<file path="src/rtl/bht_pkg.sv">
// Shared types and helpers for the branch history table port scheduler.
//   ctr_t       : 2-bit saturating counter (0 SNT, 1 WNT, 2 WT, 3 ST)
//   state_t     : sweep/run state of the scheduler
//   upd_t       : one buffered resolution (index, outcome, earlier prediction)
//   ctr_inc_sat / ctr_dec_sat : saturating counter steps
package bht_pkg;

    typedef logic [1:0] ctr_t;

    localparam ctr_t CTR_SNT = 2'd0;
    localparam ctr_t CTR_WNT = 2'd1;
    localparam ctr_t CTR_WT  = 2'd2;
    localparam ctr_t CTR_ST  = 2'd3;

    typedef enum logic {ST_INIT, ST_RUN} state_t;

    // The index field is sized for the widest table supported; users
    // zero-extend on push and take the low IDX_W bits on pop.
    localparam int unsigned IDX_W_MAX = 16;

    typedef struct packed {
        logic [IDX_W_MAX-1:0] index;
        logic                 taken;
        logic                 pred;
    } upd_t;

    function automatic ctr_t ctr_inc_sat(input ctr_t c);
        case (c)
            CTR_SNT: return CTR_WNT;
            CTR_WNT: return CTR_WT;
            default: return CTR_ST;
        endcase
    endfunction

    function automatic ctr_t ctr_dec_sat(input ctr_t c);
        case (c)
            CTR_ST:  return CTR_WT;
            CTR_WT:  return CTR_WNT;
            default: return CTR_SNT;
        endcase
    endfunction

endpackage

</file>
<file path="src/rtl/bht_upd_fifo.sv">
// Resolution FIFO for the BHT port scheduler.
//   clk, rst   : clock, asynchronous active-high reset
//   flush      : synchronous empty (driven by the scheduler's clear)
//   push       : write push_data (ignored when full unless popping too)
//   pop        : remove the head entry (ignored when empty)
//   head       : oldest entry
//   count      : occupancy 0..UPD_DEPTH
//   full/empty : occupancy flags
module bht_upd_fifo
    import bht_pkg::*;
#(
    parameter  int unsigned UPD_DEPTH = 4,
    localparam int unsigned CNT_W     = $clog2(UPD_DEPTH) + 1
) (
    input  logic             clk,
    input  logic             rst,
    input  logic             flush,
    input  logic             push,
    input  upd_t             push_data,
    input  logic             pop,
    output upd_t             head,
    output logic [CNT_W-1:0] count,
    output logic             full,
    output logic             empty
);

    localparam int unsigned PTR_W = $clog2(UPD_DEPTH);

    upd_t             mem [UPD_DEPTH];
    logic [PTR_W-1:0] wr_ptr;
    logic [PTR_W-1:0] rd_ptr;
    logic             do_push;
    logic             do_pop;

    assign full    = (count == CNT_W'(UPD_DEPTH));
    assign empty   = (count == '0);
    assign do_pop  = pop && !empty;
    assign do_push = push && (!full || do_pop);
    assign head    = mem[rd_ptr];

    // Power-of-two depth: pointers wrap by plain overflow.
    always_ff @(posedge clk or posedge rst) begin
        if (rst) begin
            wr_ptr <= '0;
            rd_ptr <= '0;
            count  <= '0;
        end else if (flush) begin
            wr_ptr <= '0;
            rd_ptr <= '0;
            count  <= '0;
        end else begin
            if (do_push) wr_ptr <= wr_ptr + PTR_W'(1);
            if (do_pop)  rd_ptr <= rd_ptr + PTR_W'(1);
            case ({do_push, do_pop})
                2'b10:   count <= count + CNT_W'(1);
                2'b01:   count <= count - CNT_W'(1);
                default: count <= count;
            endcase
        end
    end

    always_ff @(posedge clk) begin
        if (do_push && !flush) mem[wr_ptr] <= push_data;
    end

endmodule

</file>
<file path="src/rtl/bht_port_scheduler.sv">
// Branch history table behind a single access port, shared between
// fetch-side lookups and buffered execute-side resolutions. Runs the
// table-initialisation sweep after reset and after clear.
//   clk, rst          : clock, asynchronous active-high reset
//   clear             : synchronous soft clear, restarts the sweep
//   busy              : sweep in progress
//   lk_valid/ready/index            : lookup request handshake
//   pred_valid/taken/index          : prediction, one cycle after accept
//   up_valid/ready/index/taken/pred : resolution push handshake
// Optional (macro BHT_STATS_EN): stat_lookups, stat_mispred counters.
module bht_port_scheduler
    import bht_pkg::*;
#(
    parameter int unsigned IDX_W     = 6,
    parameter int unsigned UPD_DEPTH = 4,
    parameter ctr_t        INIT_CTR  = CTR_WT
) (
    input  logic             clk,
    input  logic             rst,
    input  logic             clear,
    output logic             busy,
    input  logic             lk_valid,
    output logic             lk_ready,
    input  logic [IDX_W-1:0] lk_index,
    output logic             pred_valid,
    output logic             pred_taken,
    output logic [IDX_W-1:0] pred_index,
    input  logic             up_valid,
    output logic             up_ready,
    input  logic [IDX_W-1:0] up_index,
    input  logic             up_taken,
    input  logic             up_pred
`ifdef BHT_STATS_EN
    ,
    output logic [31:0]      stat_lookups,
    output logic [31:0]      stat_mispred
`endif
);

    localparam int unsigned DEPTH = 1 << IDX_W;
    localparam int unsigned CNT_W = $clog2(UPD_DEPTH) + 1;

    state_t             state;
    state_t             state_nxt;
    logic [IDX_W-1:0]   init_ptr;
    ctr_t               ctr_tbl [DEPTH];

    upd_t               push_data;
    upd_t               head;
    logic [CNT_W-1:0]   count;
    logic               full;
    logic               empty;
    logic               push;
    logic [IDX_W-1:0]   upd_idx;

    logic               init_wr;
    logic               update_grant;
    logic               lookup_go;
    logic               unused_bits;

    assign push_data   = {IDX_W_MAX'(up_index), up_taken, up_pred};
    assign upd_idx     = head.index[IDX_W-1:0];
    assign up_ready    = !rst && !clear && !full;
    assign push        = up_valid && up_ready;
    assign unused_bits = ^{head.pred, head.index, up_pred, count};

    bht_upd_fifo #(
        .UPD_DEPTH (UPD_DEPTH)
    ) u_fifo (
        .clk       (clk),
        .rst       (rst),
        .flush     (clear),
        .push      (push),
        .push_data (push_data),
        .pop       (update_grant),
        .head      (head),
        .count     (count),
        .full      (full),
        .empty     (empty)
    );

    always_ff @(posedge clk or posedge rst) begin
        if (rst) state <= ST_INIT;
        else     state <= state_nxt;
    end

    // A full FIFO takes the port outright; otherwise a waiting lookup wins
    // and updates only drain on idle cycles. clear blocks both.
    always_comb begin
        state_nxt    = state;
        busy         = 1'b0;
        lk_ready     = 1'b0;
        init_wr      = 1'b0;
        update_grant = 1'b0;
        lookup_go    = 1'b0;
        case (state)
            ST_INIT: begin
                busy = 1'b1;
                if (!clear) begin
                    init_wr = 1'b1;
                    if (init_ptr == '1) state_nxt = ST_RUN;
                end
            end
            ST_RUN: begin
                lk_ready     = !clear && !full;
                update_grant = !clear && (full || (!empty && !lk_valid));
                lookup_go    = lk_valid && lk_ready;
            end
            default: state_nxt = ST_INIT;
        endcase
        if (clear) state_nxt = ST_INIT;
    end

    always_ff @(posedge clk or posedge rst) begin
        if (rst) begin
            init_ptr   <= '0;
            pred_valid <= 1'b0;
            pred_taken <= 1'b0;
            pred_index <= '0;
        end else begin
            // Wraps back to 0 after the last entry, ready for the next sweep.
            if (clear)        init_ptr <= '0;
            else if (init_wr) init_ptr <= init_ptr + IDX_W'(1);
            pred_valid <= lookup_go;
            if (lookup_go) begin
                pred_taken <= ctr_tbl[lk_index][1];
                pred_index <= lk_index;
            end
        end
    end

    // Single port: sweep write, update read-modify-write and lookup read
    // are mutually exclusive by construction of the grants above.
    always_ff @(posedge clk) begin
        if (init_wr)
            ctr_tbl[init_ptr] <= INIT_CTR;
        else if (update_grant)
            ctr_tbl[upd_idx] <= head.taken ? ctr_inc_sat(ctr_tbl[upd_idx])
                                           : ctr_dec_sat(ctr_tbl[upd_idx]);
    end

`ifdef BHT_STATS_EN
    always_ff @(posedge clk or posedge rst) begin
        if (rst) begin
            stat_lookups <= '0;
            stat_mispred <= '0;
        end else if (clear) begin
            stat_lookups <= '0;
            stat_mispred <= '0;
        end else begin
            if (lookup_go)                      stat_lookups <= stat_lookups + 32'd1;
            if (push && (up_pred != up_taken))  stat_mispred <= stat_mispred + 32'd1;
        end
    end
`endif

endmodule
</file>
<file path="config.mk">
export PLATFORM = ihp-sg13g2
export DESIGN_NAME = bht_port_scheduler
export DESIGN_NICKNAME = d
export VERILOG_FILES = /design/src/rtl/bht_pkg.sv /design/src/rtl/bht_upd_fifo.sv /design/src/rtl/bht_port_scheduler.sv
export SDC_FILE = /design/constraint.sdc
export NUM_CORES = 1
export LEC_CHECK = 0
export ABC_AREA = 1
export BUFFER_PORTS_ARGS = -buffer_cell sg13g2_buf_4
export CORE_ASPECT_RATIO = 1.25
export CORE_MARGIN = 25
export CORE_UTILIZATION = 33
export CTS_CLUSTER_SIZE = 6
export DETAILED_ROUTE_END_ITERATION = 12
export GPL_ROUTABILITY_DRIVEN = 0
export GPL_TIMING_DRIVEN = 0
export PLACE_DENSITY = 0.56
export SLEW_MARGIN = 20
export SYNTH_ARGS = -nofsm -noshare
export SYNTH_HDL_FRONTEND = slang
export SYNTH_HIERARCHICAL = 1
export SYNTH_SLANG_ARGS = --single-unit
</file>
<file path="constraint.sdc">
create_clock -name clk -period 2.2 [get_ports clk]
set_input_delay 0.11 -clock clk [delete_from_list [all_inputs] [get_ports clk]]
set_output_delay 0.11 -clock clk [all_outputs]
set_load 0.005 [all_outputs]
</file>
# Word level (Yosys, flattened, before mapping)
# Memory sizes are Yosys's and may differ from the RTL's. A register that Yosys moved wholly into a read port is not among the register bits.
# Cells that the tools add are included.
[totals]
ramBits = 160
in_bits = 19
regBits = 21
rom_bits = 0
n_memories = 2
latchBits = 0
word_cells = 79
out_inout_bits = 11
[classes]
add_sub_neg = 5
bitwise_logic = 0
magnitude_cmp = 0
muxes = 34
n_div = 0
n_reduce_logical = 24
n_mul = 0
n_eq_ne = 7
shifts = 0
[mem_list]
columns = ["name", "depth", "width", "rd", "rd_ports_with_merged_regs", "write_ports", "line_no", "rtl"]
rows = [
  ["ctr_tbl", 64, 2, 2, 1, 1, "bht_port_scheduler.sv:46", "ctr_t ctr_tbl [DEPTH];"],
  ["u_fifo.mem", 4, 8, 1, 0, 1, "bht_upd_fifo.sv:29", "upd_t mem [UPD_DEPTH];"],
]
[op_table]
columns = ["operator", "count"]
rows = [
  ["$mux 2", 10],
  ["$mux 6", 3],
  ["$mux 1", 17],
  ["$logic_and 1x1->1", 10],
  ["$pmux 2 s2", 2],
  ["$add 6x1->6 const B", 1],
  ["$eq 2x2->1 const B", 3],
  ["$eq 6x6->1 const B", 1],
  ["$pmux 3 s2", 1],
  ["$reduce_bool 2->1", 3],
  ["$logic_not 1->1", 5],
  ["$add 2x1->2 const B", 2],
  ["$eq 2x1->1 const B", 2],
  ["$add 3x1->3 const B", 1],
  ["$eq 3x3->1 const B", 1],
  ["$logic_not 3->1", 1],
  ["$mux 3", 1],
  ["$reduce_bool 3->1", 1],
  ["$sub 3x1->3 const B", 1],
  ["$logic_not 2->1", 1],
  ["$logic_or 1x1->1", 2],
  ["$reduce_or 2->1", 1],
]

# Depth between registers and ports, before layout
# Gate-level depths: netlist (run 1).
[logic_depth]
word_depth = 12
mapped_depth = 24
depth_no_buf = 18

# By module
# The synthesis (run 1) kept the hierarchy.
[modules_own_cells]
columns = ["mod", "cells_each", "seq_area_each_um2", "area_per_inst_um2", "n_inst"]
rows = [
  ["bht_port_scheduler", 1279, 7005.4, 16850.3, 1],
  ["bht_upd_fifo", 412, 3870.1, 6725.3, 1],
]

# Least setup slack after synthesis (run 1)
# OpenSTA, ideal clock, no wires.
[synth_timing]
path_type = "register to register"
start = "register u_fifo.rd_ptr[0]"
end = "memory ctr_tbl[22][1] (netlist name)"
path_slack_ps = 291
stages_incl_launch_ff = 24
period_less_slack_ps = 1909
t_arrival_ps = 1790
n_path_buf = 7
setup_ps = 119
required_ps = 2081
cell_sequence = "dfrbpq_1 > inv_1 > buf_1 > buf_1 > nand2_1 > a22oi_1 > buf_8 > buf_16 > buf_8 > nand2b_1 > nand2_1 > nand2_1 > nand2_1 > nand3_1 > nand3_1 > nand3_1 > nand2_2 > nand2_1 > nand2_1 > nand2_2 > buf_8 > buf_8 > nand2_1 > nand2_1"
[synth_rtl]
columns = ["element", "line_no", "rtl"]
rows = [
  ["start: declaration", "bht_upd_fifo.sv:31", "logic [PTR_W-1:0] rd_ptr;"],
  ["start signal: assignment", "bht_upd_fifo.sv:53", "if (do_pop) rd_ptr <= rd_ptr + PTR_W'(1);"],
  ["end: declaration", "bht_port_scheduler.sv:46", ""],
]

==> results by stage, run 1 <==
Pwr:
- The cell-internal power is 7.74 mW.
- The share of total power dissipated in the clock network is 0.329.
- The combinational share of power is 0.209.
- The switching component of the power is 2.26 mW.
- Across the VDD grid, the largest voltage drop is 16100 uV.
- The leakage power total is 2260 nW.
- In this run the power density over the cells is 380 nW/um^2.
- Of the total power, the share spent switching nets is 0.226.
- Of the total power, registers draw 0.462.

Logic synthesis:
- The average cell area after synthesis is 13.5 sq um.
- The post-synth design cell area is 20100 sq um.
- Synthesis produced 1491 cells.
- The synthesis warning total is 4.

Finish:
- In the final layout, the multi-input gates occupy 9270 sq um.
- The repair_antennas step left the layout with diodes totalling 0.
- The number of fill cells is 3722.
- Compared with the post-synthesis result, the final layout area differs by 31.0%.
- In the final layout, the share of cells above drive strength 1 is 0.270.
- Summing all flip-flop and latch instances after layout gives 8720 sq um.
- The number of nets in the layout is 1848.

CTS:
- The CTS buffer count is 49.
- For this design, the sink count on the clock tree is 178.
- No sink is reached through more buffers than the 3 on the longest clock path.
- The clock tree root driver cell is buf_8.
- TritonCTS built the clock tree.
- The clock transition at the register clock pins on the worst setup and hold paths after CTS is 0.03 ns.
- The clock latency reported for the late side of the worst-skew pair is 0.39 ns.
- The number of H-tree branching levels is 5.

Setup path:
- The number of cell instances on the worst register-to-register path is 26.
- The most frequent cell on the critical path is buf_16.
- For this design, the slowest cell found on the critical path is dfrbpq_2.
- The endpoint arrival time on the critical path is 2.57 ns.
- The required time of the critical path is 2.46 ns.
- The kind of capture point of the worst setup path is a flop.
- The worst setup path is of the flop to flop kind.
- STA classifies the critical path startpoint as a flop.
- The maximum fanout encountered on the critical timing path is 8.
- The delay of the slowest cell on the worst path is 0.19 ns.

Timing:
- Setup repair after global routing could not meet its margin everywhere.
- The max-fanout violation count is 1.
- The post-layout worst setup margin is -0.104 ns.
- The number of setup violations in the final report is 113.
- The number of hold violations in the final report is 0.
- Measured against its own limit, the worst slew margin works out to 0.882.
- The transition time of the tightest slew-check pin is 0.296 ns.
- The total negative setup slack is -6.81 ns.
- The final cycle utilization of the critical path is 1.05.
- The largest clock skew in the final design is 0.0117 ns.
- Static timing analysis puts the maximum clock frequency at 0.434 GHz.
- The number of max-slew violations in the final report is 0.
- The post-route minimum period is 2.30 ns.
- The tightest hold path in the finished design has a slack of 0.0391 ns.

Placed design:
- After legalization and detailed placement, the total HPWL measured 39.2 mm.
- The count of buffers added on input and output ports is 26.

Global routing:
- The initial antenna violation count is 0.
- The first global-routing pass estimated 76.6 mm of wire.
- The number of global-route vias before repair is 10200.
- The global-route congestion overflow total is 0.
- The global-route usage over all layers is 0.0781.
- Entering global routing, the biggest net connects 17 pins.

Outcome:
- The final reports fail on max-fanout violations, negative setup slack.
- The flow ran to the end, but the final reports show violations.

Worst hold path:
- In this run the worst hold path is classified as primary input to flop.
- The cell count of the worst hold path is 4.

Detailed routing:
- The total wire length after detailed routing is 53.0 mm.
- The wire length per cell is 28.8 um.
- The DRC violation count after routing is 0.
- The number of DRC markers in iteration 0 is 816.
- The total vias in the final route is 10600.
- Dividing the detail-routed via count by the number of cells gives 5.76.
- The number of antenna-violating nets in the routed design is 0.
- The first TritonRoute pass finished after 5 iterations.

Die:
- 30 I/O pins were placed.
- In this run the horizontal extent of the chip is 271 um.
- The floorplan has 72 rows.
- The area of the core region is 59800 sq um.
- In this run the vertical extent of the chip is 326 um.
- The tap cell count is 0.
- The initial standard-cell utilization of the core is 0.336.
- The die covers 88200 sq um.

Flow run:
- Across the run, the number of max-cap violations was 0.
power by group through the flow:
stage / Clock [mW] / Sequential [mW] / Combinational, mW
finish: 3.30 / 4.62 / 2.09
global route: 3.49 / 4.63 / 2.22
CTS: 3.34 / 4.62 / 1.95
detailed placement: 0 / 4.65 / 1.55
global placement: 0 / 4.65 / 1.42
floorplan: 0 / 4.63 / 0.988
worst max-delay path: cells and delay by family (launching register included):
family / cells / cell delay (ns)
compound gates: 3 / 0.22
buf+inv: 12 / 0.92
flops: 1 / 0.19
simple gates: 11 / 0.85
what timing repair did:
action	in CTS	in global routing
endpoints found under the setup margin	157	156
gates resized for setup	197	129
endpoints found under the hold margin	30	0
setup buffers	23	17
pin swaps	35	69
hold buffers	9	0
metal layers:
layer / up-vias / global-route usage / routed length [um]
Metal5: - / 0 / 51
Metal4: 4 / 0.00938 / 4200
Metal3: 452 / 0.112 / 20700
Metal2: 4788 / 0.200 / 28100
Metal1: 5362 / - / -
layout make-up:
class                   count  area share
multi-input cells        1043       0.352
flip-flops and latches    178       0.331
repair buffers            134       0.101
plain buffers              87      0.0676
clock buffers              49      0.0571
inverters                 180      0.0445
tie cells                 156      0.0430
clock inverters            14     0.00289
worst paths after layout:
path,start,to,slack [ns]
max,u_fifo/rd_ptr[0]$_DFFE_PP0P_,ctr_tbl[41][0]$_DFFE_PP_,-0.10
min,clear,init_ptr[0]$_DFFE_PP0P_,0.04
max reg2reg,u_fifo/rd_ptr[0]$_DFFE_PP0P_,ctr_tbl[41][0]$_DFFE_PP_,-0.10
min reg2reg,ctr_tbl[6][0]$_DFFE_PP_,ctr_tbl[6][0]$_DFFE_PP_,0.29
max in group asynchronous,rst,pred_index[0]$_DFFE_PP0P_,1.90
min in group asynchronous,rst,u_fifo/wr_ptr[1]$_DFFE_PP0P_,0.12
layout by cell type, fill, tap and decap left out, drive strengths merged, types with 2 or more instances in the layout:
cell           n
nor2b          4
buf          261
dfrbpq       178
and2           2
nand2b        30
dlygate4sd3    9
nor3          10
a21oi         80
o21ai         55
tiehi        156
nor2         130
a221oi         9
nand2        522
nand3        174
and3           2
inv          194
a22oi          9
nand3b        12
sequential cells by signal (all words and copies together), names as in the netlist, 2 cells and up:
register and count:
u_fifo/rd_ptr 2, u_fifo/count 3, u_fifo/wr_ptr 2, pred_index 6, u_fifo/mem 28, init_ptr 6
ctr_tbl 128
stage by stage:
step	cell area, sq um	utilization	power [mW]	worst slack (ns)	cells
2_1_floorplan	21200	-	5.62	0.362	1645
3_3_place_gp	21600	0.361	6.08	-0.230	1671
6_report	26300	0.440	10.0	-0.104	1841
4_1_cts	25300	0.422	9.91	-0.0656	1827
5_1_grt	26300	0.440	10.3	-0.218	1841
3_5_place_dp	22000	0.368	6.20	-1.49	1732
Power figures use the tool's default switching activity.
==> inputs of run 2 (changes only) <==
Settings changed: RECOVER_POWER set to 25.
==> run 2 against run 1 <==
Compared with the run above: the run still ends with max-fanout violations, negative setup slack unresolved; critical endpoint unchanged; largest cell class unchanged; non-clock buffer count unchanged; critical path depth stayed put; critical path type unchanged; largest power group unchanged; die area did not move; worst setup slack got worse by 0.0029 ns.
==> results by stage, run 2 (synthesis results as in run 1) <==
Outcome:
- The flow ran to the end, but the final reports show violations.
- The final reports fail on max-fanout violations, negative setup slack.

Global routing:
- The global-route congestion overflow total is 0 (unchanged).
- The largest net degree at the start of global routing was 17 (unchanged).
- The number of global-route vias before repair was 10200 (unchanged).
- The fraction of Metal3 tracks used by global routing was 0.112 (unchanged).
- The global routing usage on Metal4 is 0.00938 (unchanged).
- The initial antenna violation count is 0 (unchanged).
- The global routing usage on Metal2 came to 0.200 (unchanged).
- The wire length of the first global-routing pass came to 76.6 mm (unchanged).
- Metal2 is the most crowded layer.
- The global-route usage over all layers is 0.0781 (unchanged).

Placed design:
- The total cell area at the placement stage is 22000 sq um (unchanged).
- The count of input and output buffers is 26 (unchanged).
- The placed wire-length estimate after detailed placement is 39.2 mm (unchanged).

Pwr:
- The leakage power total is 2260 nW (about the same).
- The maximum ir drop on the vdd rail came to 16100 uV (about the same).
- The power per unit of standard cell area is 380 nW/um^2 (about the same).

CTS:
- The CTS buffer count came to 49 (unchanged).
- The maximum clock insertion buffer count is 3 (unchanged).
- The TritonCTS clock tree is done.
- The clock transition at the register clock pins on the worst setup and hold paths after CTS is 0.03 ns (about the same).
- The clock tree root driver cell is buf_8.
- The clock latency reported for the late side of the worst-skew pair came to 0.38 ns (about the same).
- The number of H-tree branching levels is 5 (unchanged).
- The number of clock sinks was 178 (unchanged).

Timing:
- The max-fanout violation count was 1 (unchanged).
- The maximum clock frequency is 0.434 GHz (-0.13%).
- The post-route minimum period came to 2.31 ns (+0.00293 ns).
- The transition time of the tightest slew-check pin is 0.296 ns (-0.00000763 ns).
- The post-layout worst setup margin came to -0.107 ns (-0.00293 ns).
- The hold slack came to 0.0385 ns (-0.000593 ns).
- Setup repair after global routing could not meet its margin everywhere.
- The worst slew margin relative to its limit is 0.882 (about the same).
- The largest clock skew in the final design is 0.00910 ns (-0.00262 ns).
- The number of setup violations in the final report came to 113 (unchanged).
- The total negative setup slack is -7.01 ns (-0.204 ns).
- The final cycle utilization of the critical path is 1.05 (+0.00133).
- The number of max-slew violations in the final report came to 0 (unchanged).
- The number of hold violations in the final report is 0 (unchanged).

Finish:
- Leaving out fill and tap cells, the most frequent cell in the layout is nand2_1.
- The largest registers in the layout are ctr_tbl (128), u_fifo/mem (28).
- The number of nets in the layout came to 1848 (unchanged).
- The ratio of cells with drive above 1 in the final layout is 0.269 (-0.000543).
- The total non-filler cell area in the finished layout came to 26300 sq um (about the same).
- The flip-flop count of the largest register, all copies and words added is 128 (unchanged).
- The register with the most flip-flops in the final layout is ctr_tbl.
- The growth of design area from synthesis to finish is 31.0% (about the same).
- The antenna diode instance count is 0 (unchanged).
- In the layout the commonest cells are nand2_1 (397), dfrbpq_1 (177), nand3_1 (174).

Detailed routing:
- The number of antenna-violating nets in the routed design is 0 (unchanged).
- The number of optimization iterations in the first detailed-route pass is 4 (-1).
- The DRC violation count after routing is 0 (unchanged).
- The wire length per cell was 28.8 um (unchanged).
- The via-per-instance ratio is 5.76 (about the same).
- The total vias in the final route came to 10600 (-0.028%).
- The number of DRC markers in iteration 0 is 816 (unchanged).
- The total wire length after detailed routing is 53.0 mm (unchanged).

Worst hold path:
- The origin of the worst min-delay path is clear.
- The path with the worst hold slack has its endpoint at init_ptr[0]$_DFFE_PP0P_.
- The cell count of the worst hold path is 4 (unchanged).
- The worst hold path class is primary input to flop.

Setup path:
- The type of the worst setup path is flop to flop.
- The kind of capture point of the worst setup path is a flop.
- The required time of the critical path is 2.46 ns (about the same).
- The reg-to-reg endpoint is ctr_tbl[41][0]$_DFFE_PP_.
- The number of cell instances on the worst register-to-register path came to 26 (unchanged).
- The startpoint identified for the worst register-to-register timing path is u_fifo/rd_ptr[0]$_DFFE_PP0P_.
- The maximum fanout encountered on the critical timing path was 8 (unchanged).
- The register-to-register setup slack is -0.11 ns (about the same).
- The kind of start point of the critical path is a flop.
- The endpoint arrival time on the critical path is 2.57 ns (about the same).

Die:
- The area of the core region was 59800 sq um (unchanged).
- The vertical extent of the die is 326 um (unchanged).
- The x dimension of the die is 271 um (unchanged).
- The full die area is 88200 sq um (unchanged).
- The initial standard-cell utilization of the core is 0.336 (unchanged).
- The tap cell count came to 0 (unchanged).
- The number of cell rows is 72 (unchanged).
- The number of ports placed on the die boundary was 30 (unchanged).

Flow run:
- The number of maximum-capacitance violations came to 0 (unchanged).
## run 2: cell types whose count changed in the layout (fill, tap and decap cells not counted)
cell   previous run  this run
buf_1            56        57
buf_4            40        39
## run 2: critical path, cell delays in order, from the launching register on
cell and delay (ns):
dfrbpq_2 0.19, inv_2 0.04, buf_8 0.08, buf_16 0.07
nand2_2 0.04, a22oi_1 0.12, buf_8 0.12, buf_16 0.07
buf_16 0.08, buf_16 0.07, buf_16 0.07, a21oi_2 0.05
o21ai_1 0.05, nand3_1 0.10, nand3_1 0.08, nand3_1 0.14
nand2_1 0.08, nand2_2 0.06, nand2_2 0.07, nand2_2 0.05
nand2b_1 0.06, buf_8 0.08, buf_16 0.08, buf_8 0.08
buf_8 0.08, nand3_1 0.11, nand2_1 0.06
## run 2: worst max path at each step
stage                                 start                  endpoint  depth (start not counted)
4_1_cts        u_fifo/rd_ptr[0]$_DFFE_PP0P_   ctr_tbl[6][0]$_DFFE_PP_                         26
3_5_place_dp   u_fifo/rd_ptr[0]$_DFFE_PP0P_  ctr_tbl[51][0]$_DFFE_PP_                         26
5_1_grt        u_fifo/rd_ptr[0]$_DFFE_PP0P_  ctr_tbl[56][1]$_DFFE_PP_                         22
6_report       u_fifo/rd_ptr[0]$_DFFE_PP0P_  ctr_tbl[41][0]$_DFFE_PP_                         26
3_3_place_gp   u_fifo/rd_ptr[0]$_DFFE_PP0P_  ctr_tbl[36][1]$_DFFE_PP_                         19
2_1_floorplan  u_fifo/rd_ptr[0]$_DFFE_PP0P_  ctr_tbl[22][1]$_DFFE_PP_                         23
## run 2: power by group
group | internal, mW | total, mW | switching, mW
Combinational | 1.00 | 2.09 | 1.09
Sequential | 4.56 | 4.62 | 0.0626
Clock | 2.18 | 3.29 | 1.11
## run 2: through the flow
stage          std cells  worst slack [ns]  utilization  power, mW
2_1_floorplan       1645             0.362            -       5.62
3_3_place_gp        1671            -0.230        0.361       6.08
3_5_place_dp        1732             -1.49        0.368       6.20
4_1_cts             1827           -0.0656        0.422       9.91
5_1_grt             1841            -0.218        0.440       10.3
6_report            1841            -0.107        0.440       10.0
## run 2: routing by layer
metal	wire length, um	part of all wire
Metal3	20700	0.39
Metal4	4260	0.080
Metal2	28000	0.53
Metal5	51	0.00096
## run 2: timing repair
item	in CTS	in global routing
endpoints found under the hold margin	30	0
hold buffers	9	0
endpoints found under the setup margin	157	156
gates resized for setup	197	129
setup buffers	23	17
pin swaps	35	69
## run 2: cell type report
type                    count  area (sq um)
inverters                 180          1170
clock buffers              49          1500
tie cells                 156          1130
flip-flops and latches    178          8720
fillers                  3722         33500
clock inverters            14          76.2
plain buffers              87          1780
multi-input cells        1043          9270
repair buffers            134          2660
==> inputs of run 3 (changes only) <==
Settings changed: CELL_PAD_IN_SITES_DETAIL_PLACEMENT set to 0, CELL_PAD_IN_SITES_GLOBAL_PLACEMENT set to 1, PLACE_DENSITY 0.56 to 0.66.
==> run 3 against run 2 <==
Compared with the run above: the run still ends with max-fanout violations, negative setup slack unresolved; final area fell by 3.0%; first-iteration DRC count shrank 11%; register-to-register slack barely moved; non-clock buffer count down 8; maximum frequency increased by 0.15%; final cell count shrank 0.43%; sequential power about the same; utilization is 1.3 points lower; global-route usage rose by 0.45 points; combinational power fell by 9%; die area is the same; highest routed layer unchanged.
==> results by stage, run 3 (synthesis results as in run 1) <==
Outcome:
- The flow ran to the end, but the final reports show violations.
- The final reports fail on max-fanout violations, negative setup slack.

Pwr:
- The power per unit of standard cell area is 385 nW/um^2 (+1.4%).
- The maximum ir drop on the vdd rail was 7910 uV (-51%).
- The power share of the sequential group is 0.470 (+0.008).
- The combinational share of power was 0.194 (-0.015).
- The cell-internal power is 7.59 mW (-1.8%).
- The switching component of the power is 2.24 mW (-1.2%).
- The leakage power total is 2280 nW (+0.87%).
- The power after layout is 9.83 mW (-1.7%).
- The clock power share is 0.336 (+0.007).
- The fraction of power spent switching nets is 0.227 (+0.00105).

Finish:
- The ratio of cells with drive above 1 in the final layout is 0.247 (-0.0223).
- The largest registers in the layout are ctr_tbl (128), u_fifo/mem (28).
- The final standard cell count with taps included and fillers excluded was 1833 (-0.43%).
- The register with the most flip-flops in the final layout is ctr_tbl.
- The combined area of the multi-input logic cells is 9160 sq um (-1.2%).
- In the layout the commonest cells are nand2_1 (428), dfrbpq_1 (177), nand3_1 (174).
- The flip-flop count of the largest register, all copies and words added was 128 (unchanged).
- The antenna diode instance count is 0 (unchanged).
- The most common library cell in the layout ignoring fill and taps is nand2_1.
- The number of nets in the layout was 1840 (-0.43%).
- The growth of design area from synthesis to finish is 27.1%.
- The sequential cell area in the final layout is 8720 sq um (unchanged).
- The number of fill cells is 3816 (+2.5%).

Timing:
- The number of hold violations in the final report is 0 (unchanged).
- The number of max-slew violations in the final report was 0 (unchanged).
- The number of setup violations in the final report is 111 (-1.8%).
- The largest clock skew in the final design is 0.00666 ns (-0.00244 ns).
- The transition time of the tightest slew-check pin is 0.348 ns (+0.0522 ns).
- The max-fanout violation count is 1 (unchanged).
- The final cycle utilization of the critical path is 1.05 (-0.00160).
- The post-layout worst setup margin is -0.103 ns (+0.00352 ns).
- The maximum clock frequency was 0.434 GHz (+0.15%).
- Setup repair after global routing could not meet its margin everywhere.
- The total negative setup slack is -7.34 ns (-0.333 ns).
- The worst slew margin relative to its limit is 0.861 (-0.0208).
- The post-route minimum period came to 2.30 ns (-0.00352 ns).

Placed design:
- The worst slack at placement is -1.61 ns (-0.120 ns).
- The count of input and output buffers is 26 (unchanged).
- The number of cells in the design after placement was 1732 (unchanged).
- The placed wire-length estimate after detailed placement is 41.3 mm (+5.4%).

Setup path:
- On the critical path, the stage with the largest delay is an instance of dfrbpq_2.
- The reg-to-reg endpoint is ctr_tbl[48][0]$_DFFE_PP_.
- The worst setup path is launched from a flop.
- The beginning of the critical path is u_fifo/rd_ptr[0]$_DFFE_PP0P_.
- The number of cell instances on the worst register-to-register path is 23 (-12%).
- Walking the worst path, the cells encountered are inv_4 > buf_16 > buf_16 > buf_1 > nand2_1 > a22oi_1 > buf_4 > inv_2 > buf_2 > buf_2 > nand3_1 > nand2_1 > nand2_1 > nand3_1 > nand3_1 > nand2_2 > a21oi_2 > buf_8 > buf_16 > buf_8 > buf_8 > nand3_1 > nand2_1.
- STA classifies the critical path endpoint as a flop.
- The critical path ends at ctr_tbl[48][0]$_DFFE_PP_.
- The endpoint arrival time on the critical path is 2.57 ns (about the same).
- The delay of the slowest cell on the worst path came to 0.20 ns (about the same).
- The worst path buffer plus inverter count is 12 (unchanged).
- The beginning of the worst register-to-register path is u_fifo/rd_ptr[0]$_DFFE_PP0P_.
- The required time of the critical path was 2.46 ns (about the same).
- The number of gates on the worst path with buffers counted is 23 (-12%).
- The register-to-register setup slack came to -0.10 ns (about the same).
- The type of the worst setup path is flop to flop.
- The maximum fanout encountered on the critical timing path came to 8 (unchanged).
- On the critical path the largest part of the delay comes from buffers and inverters.

Detailed routing:
- The wire length per cell came to 30.1 um (+4.5%).
- The total wire length after detailed routing is 55.2 mm (+4.1%).
- The number of antenna-violating nets in the routed design was 0 (unchanged).
- The number of optimization iterations in the first detailed-route pass is 5 (+1).
- The DRC violation count after routing is 0 (unchanged).
- The via-per-instance ratio is 5.70 (-1.1%).
- The total vias in the final route came to 10400 (-1.5%).
- The number of DRC markers in iteration 0 is 726 (-11%).

CTS:
- The number of H-tree branching levels is 5 (unchanged).
- The clock latency reported for the late side of the worst-skew pair is 0.38 ns (about the same).
- The clock tree root driver cell is buf_8.
- The TritonCTS clock tree is done.
- The number of clock sinks was 178 (unchanged).
- The clock transition at the register clock pins on the worst setup and hold paths after CTS is 0.03 ns (about the same).
- The CTS buffer count is 49 (unchanged).
- The maximum clock insertion buffer count is 3 (unchanged).

Die:
- The area of the core region is 59800 sq um (unchanged).
- The number of ports placed on the die boundary was 30 (unchanged).
- The tap cell count is 0 (unchanged).
- The vertical extent of the die came to 326 um (unchanged).
- The x dimension of the die is 271 um (unchanged).
- The number of cell rows was 72 (unchanged).
- The full die area is 88200 sq um (unchanged).
- The initial standard-cell utilization of the core was 0.336 (unchanged).

Global routing:
- The number of global-route vias before repair is 10300 (+1.3%).
- The busiest layer in global routing is Metal2.
- The largest net degree at the start of global routing came to 17 (unchanged).
- The wire length of the first global-routing pass is 80.1 mm (+4.6%).
- The global-route congestion overflow total came to 0 (unchanged).
- The global routing usage on Metal2 is 0.220 (+0.0201).
- The initial antenna violation count is 0 (unchanged).
- The global routing usage on Metal4 is 0.00314 (-0.00623).
- The fraction of Metal3 tracks used by global routing is 0.117 (+0.00502).
- The global-route usage over all layers was 0.0826 (+0.00448).

Flow run:
- The number of maximum-capacitance violations is 0 (unchanged).

Worst hold path:
- The min-delay analysis places its worst path in the category primary input to flop.
[run 3: layout make-up]
cell class / instances / share of cell area
Timing Repair Buffer: 125 / 0.0829
Tie cell: 156 / 0.0444
Clock buffer: 49 / 0.0589
Sequential cell: 178 / 0.342
Multi-Input combinational cell: 1043 / 0.359
Inverter: 180 / 0.0458
Clock inverter: 14 / 0.00299
Buffer: 88 / 0.0646
[run 3: how the worst min path moves through the flow]
stage	start	to	slack [ns]	depth (start not counted)
finish	lk_valid	pred_valid$_DFF_PP0_	0.04	3
detailed placement	u_fifo/mem[0][6]$_DFFE_PP_	u_fifo/mem[0][6]$_DFFE_PP_	0.28	2
global placement	u_fifo/mem[0][1]$_DFFE_PP_	u_fifo/mem[0][1]$_DFFE_PP_	0.28	2
CTS	lk_valid	pred_valid$_DFF_PP0_	0.04	3
floorplan	clear	u_fifo/rd_ptr[0]$_DFFE_PP0P_	0.17	1
global route	lk_valid	pred_valid$_DFF_PP0_	0.04	3
[run 3: metal layers]
layer / wire length [um] / vias up / share of wire
Metal5: 18 / - / 0.00033
Metal4: 2970 / 2 / 0.054
Metal3: 21700 / 339 / 0.39
Metal2: 30400 / 4739 / 0.55
Metal1: - / 5359 / -
[run 3: power by group through the flow]
stage | registers, mW | clock network, mW | logic [mW]
after floorplan | 4.63 | 0 | 0.988
after global placement | 4.66 | 0 | 1.44
after detailed placement | 4.66 | 0 | 1.56
after CTS | 4.62 | 3.36 | 1.86
after global routing | 4.63 | 3.51 | 2.05
final | 4.62 | 3.31 | 1.90
[run 3: worst min-delay path: stages]
cell and delay [ns]:
buf_4 0.06, nand2_1 0.11, inv_1 0.09
[run 3: what timing repair did]
| item | 4_1_cts | 5_1_grt |
|---|---|---|
| endpoints found under the hold margin | 32 | 0 |
| setup endpoints to repair | 128 | 128 |
| resized for setup | 182 | 67 |
| pin swaps | 16 | 12 |
| setup buffers | 20 | 8 |
| hold buffers | 10 | 0 |
[run 3: per-stage QoR]
step / area (sq um) / hold WS, ns / util
floorplan: 21200 / 0.169 / -
global placement: 21600 / 0.278 / 0.361
detailed placement: 22000 / 0.280 / 0.368
CTS: 25100 / 0.0425 / 0.419
global route: 25500 / 0.0411 / 0.427
finish: 25500 / 0.0423 / 0.427
